$ cat config.mk
export PLATFORM = asap7
export DESIGN_NAME = multi_operand_calc
export DESIGN_NICKNAME = d
export VERILOG_FILES = /design/src/rtl/calc_pkg.sv /design/src/rtl/multi_operand_calc_debounce.sv /design/src/rtl/multi_operand_calc.sv
export SDC_FILE = /design/constraint.sdc
export NUM_CORES = 1
export LEC_CHECK = 0
export BUFFER_PORTS_ARGS = -buffer_cell BUFx3_ASAP7_75t_R
export CORE_ASPECT_RATIO = 1.5
export CORE_UTILIZATION = 45
export CORNER = BC
export CTS_CLUSTER_DIAMETER = 8
export DETAILED_ROUTE_END_ITERATION = 8
export PLACE_DENSITY = 0.66
export SYNTH_ARGS = -nofsm -noshare
export SYNTH_HDL_FRONTEND = slang
export SYNTH_SLANG_ARGS = --single-unit
$ cat constraint.sdc
# times in ps, capacitances in fF
create_clock -name clk -period 290 [get_ports clk]
set_clock_uncertainty 5 [all_clocks]
set_input_delay 0 -clock clk [delete_from_list [all_inputs] [get_ports clk]]
set_output_delay 0 -clock clk [all_outputs]
set_load 10 [all_outputs]
$ cat src/rtl/calc_pkg.sv
// Shared types, display constants and sizing helpers for the multi-operand calculator.
package calc_pkg;

    typedef enum logic [1:0] {
        IDLE    = 2'd0,
        CAPTURE = 2'd1,
        CONVERT = 2'd2,
        SHOW    = 2'd3
    } state_e;

    localparam logic [6:0] SEG_BLANK = 7'b0000000;
    localparam logic [6:0] SEG_DASH  = 7'b1000000;

    function automatic logic [6:0] digit_to_seg(input logic [3:0] d);
        case (d)
            4'd0:    digit_to_seg = 7'h3F;
            4'd1:    digit_to_seg = 7'h06;
            4'd2:    digit_to_seg = 7'h5B;
            4'd3:    digit_to_seg = 7'h4F;
            4'd4:    digit_to_seg = 7'h66;
            4'd5:    digit_to_seg = 7'h6D;
            4'd6:    digit_to_seg = 7'h7D;
            4'd7:    digit_to_seg = 7'h07;
            4'd8:    digit_to_seg = 7'h7F;
            4'd9:    digit_to_seg = 7'h6F;
            default: digit_to_seg = SEG_BLANK;
        endcase
    endfunction

    function automatic int acc_width(input int width, input int num_ops);
        return width + $clog2(num_ops) + 1;
    endfunction

    // Enough BCD digits to hold any value of the given bit width.
    function automatic int bcd_digits(input int bits);
        return (bits + 2) / 3;
    endfunction

endpackage

$ cat src/rtl/multi_operand_calc_debounce.sv
// Button conditioning: 2-flop synchroniser, down-counter debounce and rising-edge press pulse.
module debounce #(
    parameter int DEBOUNCE_CYCLES = 250000
) (
    input  logic clk,
    input  logic rst,
    input  logic btn_i,
    output logic press_o
);
    localparam int CW = $clog2(DEBOUNCE_CYCLES);
    localparam logic [CW-1:0] RELOAD = CW'(DEBOUNCE_CYCLES - 1);

    logic meta_q, sync_q;
    logic level_q, level_d;
    logic level_prev_q;
    logic [CW-1:0] cnt_q, cnt_d;

    // Filter comes out of reset as "held", so a button held through reset never yields a press.
    always_ff @(posedge clk or posedge rst) begin
        if (rst) begin
            meta_q       <= 1'b1;
            sync_q       <= 1'b1;
            level_q      <= 1'b1;
            level_prev_q <= 1'b1;
            cnt_q        <= RELOAD;
        end else begin
            meta_q       <= btn_i;
            sync_q       <= meta_q;
            level_q      <= level_d;
            level_prev_q <= level_q;
            cnt_q        <= cnt_d;
        end
    end

    always_comb begin
        level_d = level_q;
        cnt_d   = RELOAD;
        if (sync_q != level_q) begin
            if (cnt_q == '0) begin
                level_d = sync_q;
            end else begin
                cnt_d = cnt_q - CW'(1);
            end
        end
    end

    assign press_o = level_q & ~level_prev_q;

endmodule

$ cat src/rtl/multi_operand_calc.sv
// Button-driven calculator: accumulates NUM_OPERANDS switch values, converts to BCD, drives 7-seg digits.
// state   | meaning
// IDLE    | blank display, waiting for the first operand
// CAPTURE | collecting further operands into the accumulator
// CONVERT | double-dabble of |acc|, busy high
// SHOW    | result on the display, a press starts over
module multi_operand_calc
    import calc_pkg::*;
#(
    parameter int WIDTH           = 4,
    parameter int NUM_OPERANDS    = 2,
    parameter int DIGITS          = 2,
    parameter int DEBOUNCE_CYCLES = 250000
) (
    input  logic                  clk,
    input  logic                  rst,
    input  logic                  button,
    input  logic                  mode,
    input  logic [WIDTH-1:0]      x,
    output logic [7*DIGITS-1:0]   seg,
    output logic                  neg,
    output logic                  ovf,
    output logic [2:0]            op_idx,
    output logic                  busy
);
    localparam int ACC_W = acc_width(WIDTH, NUM_OPERANDS);
    localparam int BCD_N = (bcd_digits(ACC_W) > DIGITS) ? bcd_digits(ACC_W) : DIGITS;
    localparam int SH_W  = 4 * BCD_N + ACC_W;
    localparam int CNT_W = $clog2(ACC_W + 1);
    localparam int OPC_W = $clog2(NUM_OPERANDS + 1);
    localparam logic [CNT_W-1:0] DD_LOAD = CNT_W'(ACC_W);
    localparam logic [OPC_W-1:0] OP_LAST = OPC_W'(NUM_OPERANDS);

    logic rst_meta_q, rst_int_q;

    always_ff @(posedge clk or posedge rst) begin
        if (rst) begin
            rst_meta_q <= 1'b1;
            rst_int_q  <= 1'b1;
        end else begin
            rst_meta_q <= 1'b0;
            rst_int_q  <= rst_meta_q;
        end
    end

    logic press;

    debounce #(
        .DEBOUNCE_CYCLES(DEBOUNCE_CYCLES)
    ) u_debounce (
        .clk    (clk),
        .rst    (rst_int_q),
        .btn_i  (button),
        .press_o(press)
    );

    state_e state_q, state_d;
    logic [ACC_W-1:0] acc_q, acc_d;
    logic             mode_q, mode_d;
    logic [OPC_W-1:0] op_cnt_q, op_cnt_d;
    logic             neg_q, neg_d;
    logic [CNT_W-1:0] dd_cnt_q, dd_cnt_d;
    logic [SH_W-1:0]  shift_q, shift_d;

    logic             start, accumulate, conv_load, conv_done, all_captured;
    logic [ACC_W-1:0] x_ext, acc_mag;
    logic [SH_W-1:0]  dabble;

    assign x_ext        = {{(ACC_W-WIDTH){1'b0}}, x};
    assign all_captured = (state_q == CAPTURE) && (op_cnt_q == OP_LAST);
    assign start        = press && (state_q == IDLE || state_q == SHOW);
    assign accumulate   = press && (state_q == CAPTURE) && (op_cnt_q != OP_LAST);
    assign conv_load    = (state_q == CONVERT) && (dd_cnt_q == DD_LOAD);
    assign conv_done    = (state_q == CONVERT) && (dd_cnt_q == '0);
    assign acc_mag      = acc_q[ACC_W-1] ? -acc_q : acc_q;

    always_ff @(posedge clk or posedge rst_int_q) begin
        if (rst_int_q) begin
            state_q <= IDLE;
        end else begin
            state_q <= state_d;
        end
    end

    always_comb begin
        state_d = state_q;
        case (state_q)
            IDLE:    if (press) state_d = CAPTURE;
            CAPTURE: if (all_captured) state_d = CONVERT;
            CONVERT: if (conv_done) state_d = SHOW;
            SHOW:    if (press) state_d = CAPTURE;
            default: state_d = IDLE;
        endcase
    end

    always_comb begin
        busy   = (state_q == CONVERT);
        neg    = neg_q;
        op_idx = (32'(op_cnt_q) > 7) ? 3'd7 : 3'(op_cnt_q);
        ovf    = 1'b0;
        for (int i = DIGITS; i < BCD_N; i++) begin
            if (shift_q[ACC_W + 4*i +: 4] != 4'd0) ovf = 1'b1;
        end
        if (state_q != SHOW) ovf = 1'b0;
        seg = '0;
        for (int d = 0; d < DIGITS; d++) begin
            if (state_q != SHOW)  seg[7*d +: 7] = SEG_BLANK;
            else if (ovf)         seg[7*d +: 7] = SEG_DASH;
            else                  seg[7*d +: 7] = digit_to_seg(shift_q[ACC_W + 4*d +: 4]);
        end
    end

    // One double-dabble step: add 3 to every BCD nibble >= 5, then shift left.
    always_comb begin
        dabble = shift_q;
        for (int i = 0; i < BCD_N; i++) begin
            if (dabble[ACC_W + 4*i +: 4] >= 4'd5)
                dabble[ACC_W + 4*i +: 4] = dabble[ACC_W + 4*i +: 4] + 4'd3;
        end
        dabble = {dabble[SH_W-2:0], 1'b0};
    end

    always_comb begin
        acc_d    = acc_q;
        mode_d   = mode_q;
        op_cnt_d = op_cnt_q;
        neg_d    = neg_q;
        dd_cnt_d = dd_cnt_q;
        shift_d  = shift_q;
        if (start) begin
            acc_d    = x_ext;
            mode_d   = mode;
            op_cnt_d = OPC_W'(1);
            neg_d    = 1'b0;
        end else if (accumulate) begin
            acc_d    = mode_q ? (acc_q - x_ext) : (acc_q + x_ext);
            op_cnt_d = op_cnt_q + OPC_W'(1);
        end
        if (all_captured) dd_cnt_d = DD_LOAD;
        if (state_q == CONVERT) begin
            if (conv_load) begin
                shift_d = {{(4*BCD_N){1'b0}}, acc_mag};
                neg_d   = acc_q[ACC_W-1];
            end else begin
                shift_d = dabble;
            end
            if (conv_done) op_cnt_d = '0;
            else           dd_cnt_d = dd_cnt_q - CNT_W'(1);
        end
    end

    always_ff @(posedge clk or posedge rst_int_q) begin
        if (rst_int_q) begin
            acc_q    <= '0;
            mode_q   <= 1'b0;
            op_cnt_q <= '0;
            neg_q    <= 1'b0;
            dd_cnt_q <= '0;
            shift_q  <= '0;
        end else begin
            acc_q    <= acc_d;
            mode_q   <= mode_d;
            op_cnt_q <= op_cnt_d;
            neg_q    <= neg_d;
            dd_cnt_q <= dd_cnt_d;
            shift_q  <= shift_d;
        end
    end

endmodule

== After elaboration in Yosys (flattened, before gate mapping) ==
Memories as Yosys holds them, arrays and structs flattened.
Cells that the tools add are included.

* Memories: 2
* Output and inout port bits: 20
* Logic and storage cells: 78
* Register bits after elaboration: 53
* Memory bits (read-only): 224

* Order comparisons: 2
* Eq/ne operators: 11
* Add/sub/neg operators: 8
* Muxes and demuxes: 25
* Reduce and logical (&&, ||, !) cells: 14
* Bitwise operators: 2

{| class="wikitable"
|+ Memories
! memory !! depth !! bits a word !! rd ports !! clocked after Yosys merged registers in !! wr ports !! RTL line !! text
|-
| (no name shown) || 16 || 7 || 1 || 0 || 0 || calc_pkg.sv:15 || <nowiki>case (d)</nowiki>
|-
| (no name shown) || 16 || 7 || 1 || 0 || 0 || calc_pkg.sv:15 ||
|}

{| class="wikitable"
|+ Operators by type and width
! cell !! count
|-
| $mux W18 || 2
|-
| $mux W6 || 4
|-
| $logic_not A18 Y1 || 1
|-
| $sub A18 B1 Y18 const B || 1
|-
| $mux W14 || 1
|-
| $mux W2 || 7
|-
| $mux W7 || 2
|-
| $mux W3 || 4
|-
| $ge A4 B3 Y1 const B || 2
|-
| $add A6 B4 Y6 || 1
|-
| $eq A2 B2 Y1 const B || 3
|-
| $logic_and A1 B1 Y1 || 6
|-
| $ne A2 B2 Y1 const B || 3
|-
| $neg A6 Y6 || 1
|-
| $pmux W2 S3 || 1
|-
| $sub A6 B4 Y6 || 1
|-
| $add A4 B2 Y4 const B || 1
|-
| $mux W4 || 1
|-
| $ne A2 B1 Y1 const B || 2
|-
| $add A3 B2 Y3 const B || 1
|-
| $eq A3 B3 Y1 const B || 1
|-
| $logic_not A3 Y1 || 1
|-
| $mux W1 || 3
|-
| $reduce_and A3 Y1 || 1
|-
| 11 further kinds || 11
|}

== Depth between registers and ports, before layout ==
Gate-level depths: netlist of run 1.

* Depth after elaboration: 8
* Gate-level depth with buffers: 10

== Hierarchy ==
A second synthesis of run 1 with hierarchy kept.

* Cells, all modules: 369
* Area, all modules: 52.036 µm²

{| class="wikitable"
|+ By module, submodules not included
! module !! times used !! area each (µm²) !! seq. area each (µm²) !! cells an instance
|-
| multi_operand_calc || 1 || 35.823 || 11.751 || 278
|-
| debounce || 1 || 16.213 || 8.340 || 91
|}

== Least setup slack after synthesis of run 1 ==
OpenSTA, ideal clock, no wires.

* Path kind: reg-to-reg
* Start: register mode_q
* End: register acc_q[4]
* Slack: 43.1 ps
* Clock period less this slack: 246.9 ps
* Library setup time: 15.1 ps
* Required time: 269.9 ps
* Arrival: 226.8 ps
* Cell stages (with the launch flop): 11
* Cells stage by stage: DFFASRHQNx1 -> BUFx2 -> NAND2x1 -> XNOR2x2 -> FAx1 -> INVx1 -> MAJx2 -> MAJx2 -> XOR2x2 -> OA21x2 -> AOI21x1

* Cells in the longest elaborated chain, start to end: 3

{| class="wikitable"
|+ RTL lines
! what !! RTL line !! text
|-
| start, declared || multi_operand_calc.sv:59 || <nowiki>logic mode_q, mode_d;</nowiki>
|-
| start signal, assigned || multi_operand_calc.sv:162 || <nowiki>mode_q <= mode_d;</nowiki>
|-
| $mux W6 || multi_operand_calc.sv:136 || <nowiki>acc_d = mode_q ? (acc_q - x_ext) : (acc_q + x_ext);</nowiki>
|-
| $mux W6 || multi_operand_calc.sv:135 || <nowiki>end else if (accumulate) begin</nowiki>
|-
| $mux W6 || multi_operand_calc.sv:130 || <nowiki>if (start) begin</nowiki>
|-
| end signal, assigned || multi_operand_calc.sv:154 || <nowiki>acc_q <= '0;</nowiki>
|-
| end signal, assigned || multi_operand_calc.sv:161 || <nowiki>acc_q <= acc_d;</nowiki>
|-
| end, declared || multi_operand_calc.sv:58 || <nowiki>logic [ACC_W-1:0] acc_q, acc_d;</nowiki>
|}

No other way between the ends. The select of a mux whose other input is x is not followed.
A chain may end at the register's enable or synchronous reset.

== Worst setup path after layout of run 1 ==
* Start: register u_debounce.cnt_q[3]
* End: register u_debounce.cnt_q[11]

* Cells in the longest elaborated chain, start to end: 3
* Elaborated cells on any way between the ends: 4

{| class="wikitable"
|+ RTL lines
! what !! RTL line !! text
|-
| start, declared || multi_operand_calc_debounce.sv:16 || <nowiki>logic [CW-1:0] cnt_q, cnt_d;</nowiki>
|-
| start signal, assigned || multi_operand_calc_debounce.sv:31 || <nowiki>cnt_q <= cnt_d;</nowiki>
|-
| $sub A18 B1 Y18 / $logic_not A18 Y1 (equally long branches) || multi_operand_calc_debounce.sv:42, multi_operand_calc_debounce.sv:39 ||
|-
| $mux W18 * || multi_operand_calc_debounce.sv:39 || <nowiki>if (cnt_q == '0) begin</nowiki>
|-
| $mux W18 * || multi_operand_calc_debounce.sv:38 || <nowiki>if (sync_q != level_q) begin</nowiki>
|-
| named net u_debounce.cnt_d[11] || multi_operand_calc_debounce.sv:16 ||
|}

The timed path passes the listed nets; every way through them passes the cells marked *.

==> results.tsv, run 1 <==
metric	value	unit
xor/xnor share of the synthesized area	6.92	%
drt initial violations	83	
M4 Routed Length	49	um
adder-cell share of the synthesized area	0.915	%
IO Pins	28	
M3 Routed Length	458	um
Tcrit/Tclk final	87.6	%
Clock Latency Late Sink	45	ps
wire length per cell	1.53	um
Clk pwr share	41.8	%
pwr/cell area	6560	nW/um2
Max IR drop VDD	2.61	mV
Hold WS	0.718	ps
Total GRT Usage	6.49	%
clk buf depth	2	
H-tree levels	2	
Pins Over Slew Limit	0	
leakage	34.0	nW
f_max	3940	MHz
Die Wd	10.7	um
synthesized area per cell	0.142	um2
Final GP Congestion	0.530	
Syn-to-layout area delta	18.0	%
Hold WC Path Type	primary input to flip-flop	
placed instance count	515	
Core Region	110	um2
drt pass-1 iters	2	
CP Capture Type	flip-flop	
CTS buffer count	5	
total negative setup slack	0	ps
# rows	47	
IO Port Bufs	25	
Final Hold Fails	0	
global route overflow	0	
final antenna-violating net count	0	
layout cell share with drive strength beyond 1	39.0	%
largest net degree at the start of global routing	25	
worst path required time	327	ps
total of max-cap violations	0	
arrival time at the worst endpoint	291	ps
Compound-Gate Fraction of Synth Area	25.9	%
sequential-to-total area share from yosys stat	39.4	%
Final Power	0.000395	W
final setup violation count	0	
first-pass GRT wire length	1.40	mm
die area	161	um2
NetSw	0.000128	W
Final Cell Area	60.2	um2
Final min period	254	ps
Synth async-reset ratio	100	%
Worst Path Max Fanout	8	
Synth Warn #	1	
Vias	3460	
CTS clock-pin slew for the worst setup and hold paths	23	ps
number of synthesized register bits	53	
# DRC	0	
M2 WL	320	um
Most used DFF post-synth	DFFASRHQNx1	
Combinational Power Share	12.6	%
Int Pwr	0.000266	W
HPWL after DPL	628	um
largest family of logic cells by synthesized area	compound AO/OA/AOI/OAI gates	
crit start category	flip-flop	
Post-Place Cell Area	57.2	um2
CTS tree	done	
Least-Margin Pin Slew	150	ps
Sw Share	32.5	%
Simple-Gate Fraction of Synth Area	20.7	%
vias in the first global route	3135	
RSZ-0062 raised after global routing	false	
crit path kind	flip-flop to flip-flop	
clock sinks	53	
ant diodes	0	
number of distinct library cells after synthesis	40	
worst slew margin relative to its limit	53.0	%
status	finished clean	
fin nets	462	
vias per inst	6.31	
Flop pwr share	45.6	%
wire length after detailed routing	840	um
clk root buf	BUFx4	
Initial Utilization	46.5	%
post-route insts no fill	548	
chip height	15.0	um
cell count after synthesis	358	
synthesized area	51.0	um2
# fillers	605	
## cell usage after synthesis, types with 2 or more instances
cell type	instances	area share, %
AND2x2	17	2.9
AND2x4	3	0.86
AND3x1	18	3.1
AND4x1	4	0.80
AND5x2	3	1.7
AO21x1	30	5.1
AO22x1	6	1.5
AO31x2	2	0.91
AO32x1	4	0.91
AOI21x1	15	3.4
BUFx2	23	3.3
DFFASRHQNx1	53	39
INVx1	30	2.6
MAJx2	2	0.51
NAND2x1	18	3.1
NAND3x1	2	0.63
NOR2x1	8	1.4
OA211x2	10	2.3
OA21x2	31	6.2
OA22x2	3	0.86
OAI21x1	11	2.5
OAI22x1	4	1.1
OR2x2	13	2.2
OR3x1	9	1.5
OR4x1	4	0.80
XNOR2x2	21	6.6
## flip-flops by register name, indices dropped and copies added (netlist names), 2 cells and up
name and count:
acc_q 6, state_q 2, dd_cnt_q 3, u_debounce.cnt_q 18, shift_q 14, op_cnt_q 2
## worst max-delay path: stages (launching register included)
cell	delay [ps]
DFFASRHQNx1	53
AND5x2	36
AND3x2	28
AND3x4	25
AND4x2	29
AND5x2	34
NOR2x2	19
AND2x4	20
## power by group through the flow
| stage | registers [W] | logic [W] | clock network [W] |
|---|---|---|---|
| 2_1_floorplan | 0.000188 | 0.0000341 | 0 |
| 3_3_place_gp | 0.000186 | 0.0000428 | 0 |
| 3_5_place_dp | 0.000186 | 0.0000432 | 0 |
| 4_1_cts | 0.000180 | 0.0000493 | 0.000167 |
| 5_1_grt | 0.000180 | 0.0000523 | 0.000174 |
| 6_report | 0.000180 | 0.0000496 | 0.000165 |
## stage by stage
stage,setup WS (ps),util [%]
after global placement,41.5,52.2
after detailed placement,38.6,52.2
after floorplan,43.1,-
after global routing,31.5,54.9
final,36.0,54.9
after CTS,35.5,54.9
## cells by family (layout without fill, tap and decap cells)
logic type / Yosys count / after routing
adder cells (fa/ha/maj): 3 / 3
XOR/XNOR: 22 / 22
buffers and inverters: 54 / 96
other: 2 / 56
AO/OA/AOI/OAI: 119 / 119
flip-flops: 53 / 53
AND/OR/NAND/NOR: 105 / 105
## cell usage in the layout (no fill, tap or decap), drive strengths merged, types with 2 or more instances in the layout
master and n:
AND2 20, AND3 20, AND4 5, AND5 3, AO21 30, AO22 6
AO31 2, AO32 4, AOI21 15, BUF 63, DFFASRHQN 53, INV 32
MAJ 2, NAND2 18, NAND3 2, NOR2 9, OA21 31, OA211 10
OA22 3, OAI21 11, OAI22 4, OR2 13, OR3 9, OR4 4
TIEHI 53, TIELO 3, XNOR2 21
## worst paths after layout
kind / from / to / slack, ps / depth (start not counted)
min in group asynchronous: rst / rst_int_q$_DFF_PP1_ / 2 / 7
max in group asynchronous: rst_int_q$_DFF_PP1_ / dd_cnt_q[2]$_DFF_PP0_ / 140 / 1
max reg2reg: u_debounce.cnt_q[3]$_DFF_PP1_ / u_debounce.cnt_q[11]$_DFF_PP0_ / 36 / 7
min reg2reg: u_debounce.meta_q$_DFF_PP1_ / u_debounce.sync_q$_DFF_PP1_ / 27 / 1
max: u_debounce.cnt_q[3]$_DFF_PP1_ / u_debounce.cnt_q[11]$_DFF_PP0_ / 36 / 7
min: x[1] / acc_q[1]$_DFFE_PP0P_ / 0.7 / 5
## per-layer routing
layer	vias to the layer above	part of all wire (%)	track usage [%]
M1	1371	-	-
M2	1963	38	13.7
M3	115	55	14.4
M4	11	5.8	1.64
M5	0	1.4	1.56
M6	0	0	0
M7	-	0	0
## repair_timing
item / CTS / global route
setup buffers: 0 / 0
hold buffers: 25 / 0
endpoints found under the hold margin: 9 / 0
gates resized for setup: 0 / 0
## cell type report
cell class | instances | area [um2] | area share, %
tie cells | 56 | 2.45 | 4.07
clock buffers | 6 | 0.744 | 1.24
multi-input cells | 249 | 27.8 | 46.1
flip-flops and latches | 53 | 20.1 | 33.4
repair buffers | 57 | 4.62 | 7.68
clock inverters | 2 | 0.394 | 0.654
well taps | 94 | 2.74 | 4.55
inverters | 31 | 1.37 | 2.28
No activity file was read; power rests on OpenSTA's default activity.
==> inputs of run 2 (changes only) <==
ABC_AREA = 1   (was default)
SKIP_CTS_REPAIR_TIMING = 1   (was default)
==> run 2 against run 1 <==
Clock-buffer cell count rose by 1; die area fell by 2.4%; register-to-register slack improved by 8 ps; non-clock buffer count fell by 6; largest power group unchanged.
==> results.tsv, run 2 <==
metric	value	unit
# fillers	655	
commonest non-fill, non-tap cell in the layout	INVx1	
cell count after synthesis	378	
Initial Utilization	45.8	%
first-pass GRT wire length	1.39	mm
CP Capture Type	flip-flop	
M3 Routed Length	492	um
number of distinct library cells after synthesis	31	
most frequent cells in the layout	64 x INVx1, 53 x DFFASRHQNx1, 53 x TIEHIx1	
most frequent cell after synthesis	INVx1	
placed instance count	545	
f_max	4060	MHz
pwr/cell area	6650	nW/um2
Hold WC Path Type	primary input to asynchronous set/reset pin	
final setup violation count	0	
clk root buf	BUFx4	
chip height	14.9	um
ant diodes	0	
Synth async-reset ratio	100	%
Tcrit/Tclk final	84.8	%
leakage	32.2	nW
status	finished clean	
Least-Margin Pin Slew	81.2	ps
reg2reg setup slack	44	ps
largest area contributor in the netlist	DFFASRHQNx1	
Synth Warn #	1	
Final Hold Fails	0	
Synth area leaders	DFFASRHQNx1 41%, NOR2x1 8.3%, OA21x2 6.4%, NAND2x1 6.0%, INVx1 5.6%	
Most flops, register	u_debounce.cnt_q	
Clock Latency Late Sink	45	ps
CTS clock-pin slew for the worst setup and hold paths	23	ps
total of max-cap violations	0	
Final min period	246	ps
Total GRT Usage	6.69	%
reg2reg path depth	10	
Synth top area share	40.5	%
synthesized area	49.6	um2
global route overflow	0	
die area	157	um2
Final Power	0.000393	W
H-tree levels	2	
Syn-to-layout area delta	19.1	%
Die Wd	10.6	um
Core Region	108	um2
sequential-to-total area share from yosys stat	40.5	%
CTS buffer count	5	
r2r endpoint	u_debounce.cnt_q[10]$_DFF_PP0_	
CP Cell Sequence	NAND2x2, NOR2x2, NAND2x2, NOR2x2, NAND2x2, NOR2x2, NAND2x2, NOR2x2, AOI21x1, OA21x2	
drt initial violations	62	
layout cell share with drive strength beyond 1	26.8	%
Vias	3350	
Pins Over Slew Limit	0	
arrival time at the worst endpoint	275	ps
Worst path max stage delay	56	ps
synthesized area per cell	0.131	um2
RSZ-0062 raised after global routing	false	
vias in the first global route	3162	
top flop regs	u_debounce.cnt_q x18, shift_q x14, acc_q x6	
Worst Path Max Fanout	9	
crit path kind	flip-flop to flip-flop	
# rows	47	
IO Port Bufs	25	
CP max stage cell	DFFASRHQNx1	
M4 Routed Length	44	um
number of flip-flops under the largest register name	18	
Final GP Congestion	0.553	
number of synthesized register bits	53	
total negative setup slack	0	ps
worst slew margin relative to its limit	74.6	%
clk buf depth	2	
Max IR drop VDD	2.69	mV
fin nets	490	
largest net degree at the start of global routing	28	
drt pass-1 iters	4	
CTS tree	done	
worst path required time	319	ps
vias per inst	5.82	
Post-synth top cells	64 x INVx1, 53 x DFFASRHQNx1, 47 x NOR2x1	
Reg-to-Reg Start	u_debounce.cnt_q[0]$_DFF_PP1_	
# DRC	0	
Most used DFF post-synth	DFFASRHQNx1	
M2 WL	280	um
wire length per cell	1.45	um
IO Pins	28	
final antenna-violating net count	0	
HPWL after DPL	668	um
post-route insts no fill	576	
wire length after detailed routing	834	um
crit start category	flip-flop	
clock sinks	53	
-- run 2: per-layer routing --
layer | share of wire (%) | up-vias | global-route usage (%)
M6 | 0 | 0 | 0
M1 | - | 1364 | -
M5 | 2.0 | 0 | 1.86
M4 | 5.3 | 16 | 1.92
M7 | 0 | - | 0
M3 | 59 | 105 | 15.8
M2 | 34 | 1865 | 12.5
-- run 2: worst max-delay path by stage --
stage                                        startpoint                             end  slack, ps  cells after the start
after global routing      u_debounce.cnt_q[0]$_DFF_PP1_  u_debounce.cnt_q[11]$_DFF_PP0_         36                     10
final                     u_debounce.cnt_q[0]$_DFF_PP1_  u_debounce.cnt_q[10]$_DFF_PP0_         44                     10
after floorplan           u_debounce.cnt_q[0]$_DFF_PP1_  u_debounce.cnt_q[10]$_DFF_PP0_         61                     10
after CTS                 u_debounce.cnt_q[0]$_DFF_PP1_   u_debounce.cnt_q[8]$_DFF_PP0_         45                     10
after global placement    u_debounce.cnt_q[0]$_DFF_PP1_   u_debounce.cnt_q[4]$_DFF_PP0_         52                     10
after detailed placement  u_debounce.cnt_q[0]$_DFF_PP1_   u_debounce.cnt_q[4]$_DFF_PP0_         47                     10
-- run 2: final cells by class --
| type | count | area [um2] | area share [%] |
|---|---|---|---|
| Inverter | 64 | 2.80 | 4.74 |
| Sequential cell | 53 | 20.1 | 34.0 |
| Clock inverter | 1 | 0.102 | 0.173 |
| Clock buffer | 7 | 0.816 | 1.38 |
| Tap cell | 94 | 2.74 | 4.64 |
| Timing Repair Buffer | 51 | 4.13 | 6.99 |
| Tie cell | 56 | 2.45 | 4.15 |
| Multi-Input combinational cell | 250 | 25.9 | 43.9 |
-- run 2: cells by family (layout without fill, tap and decap cells) --
kind of cell	after synthesis	after routing	share of synthesized area, %
xor+xnor	9	9	2.91
buf+inv	73	123	7.00
other cells	2	56	0.177
simple gates	136	136	26.2
fa+ha+maj	1	1	0.412
flops	53	53	40.5
compound gates	104	104	22.7
-- run 2: critical path, delay by kind of cell (launching register included) --
family,cells,cell delay (ps)
AOI/OAI and AO/OA,2,50
and+or+nand+nor,8,120
DFF,1,56
-- run 2: power by group --
group,internal [W],leakage (nW),total [W],switching (W)
Sequential,0.000176,5.72,0.000178,0.00000256
Combinational,0.0000183,25.7,0.0000518,0.0000334
Clock,0.0000722,0.734,0.000163,0.0000904
Total,0.000266,32.2,0.000393,0.000126
-- run 2: metrics by stage --
| step | util [%] | setup slack [ps] | instance area [um2] | hold WS [ps] |
|---|---|---|---|---|
| floorplan | - | 61.2 | 51.9 | -15.0 |
| global placement | 52.1 | 51.8 | 56.4 | -4.69 |
| detailed placement | 52.1 | 47.1 | 56.4 | -4.63 |
| CTS | 53.0 | 44.9 | 57.4 | -55.6 |
| global route | 54.5 | 36.1 | 59.0 | 1.10 |
| finish | 54.5 | 43.9 | 59.0 | 1.64 |
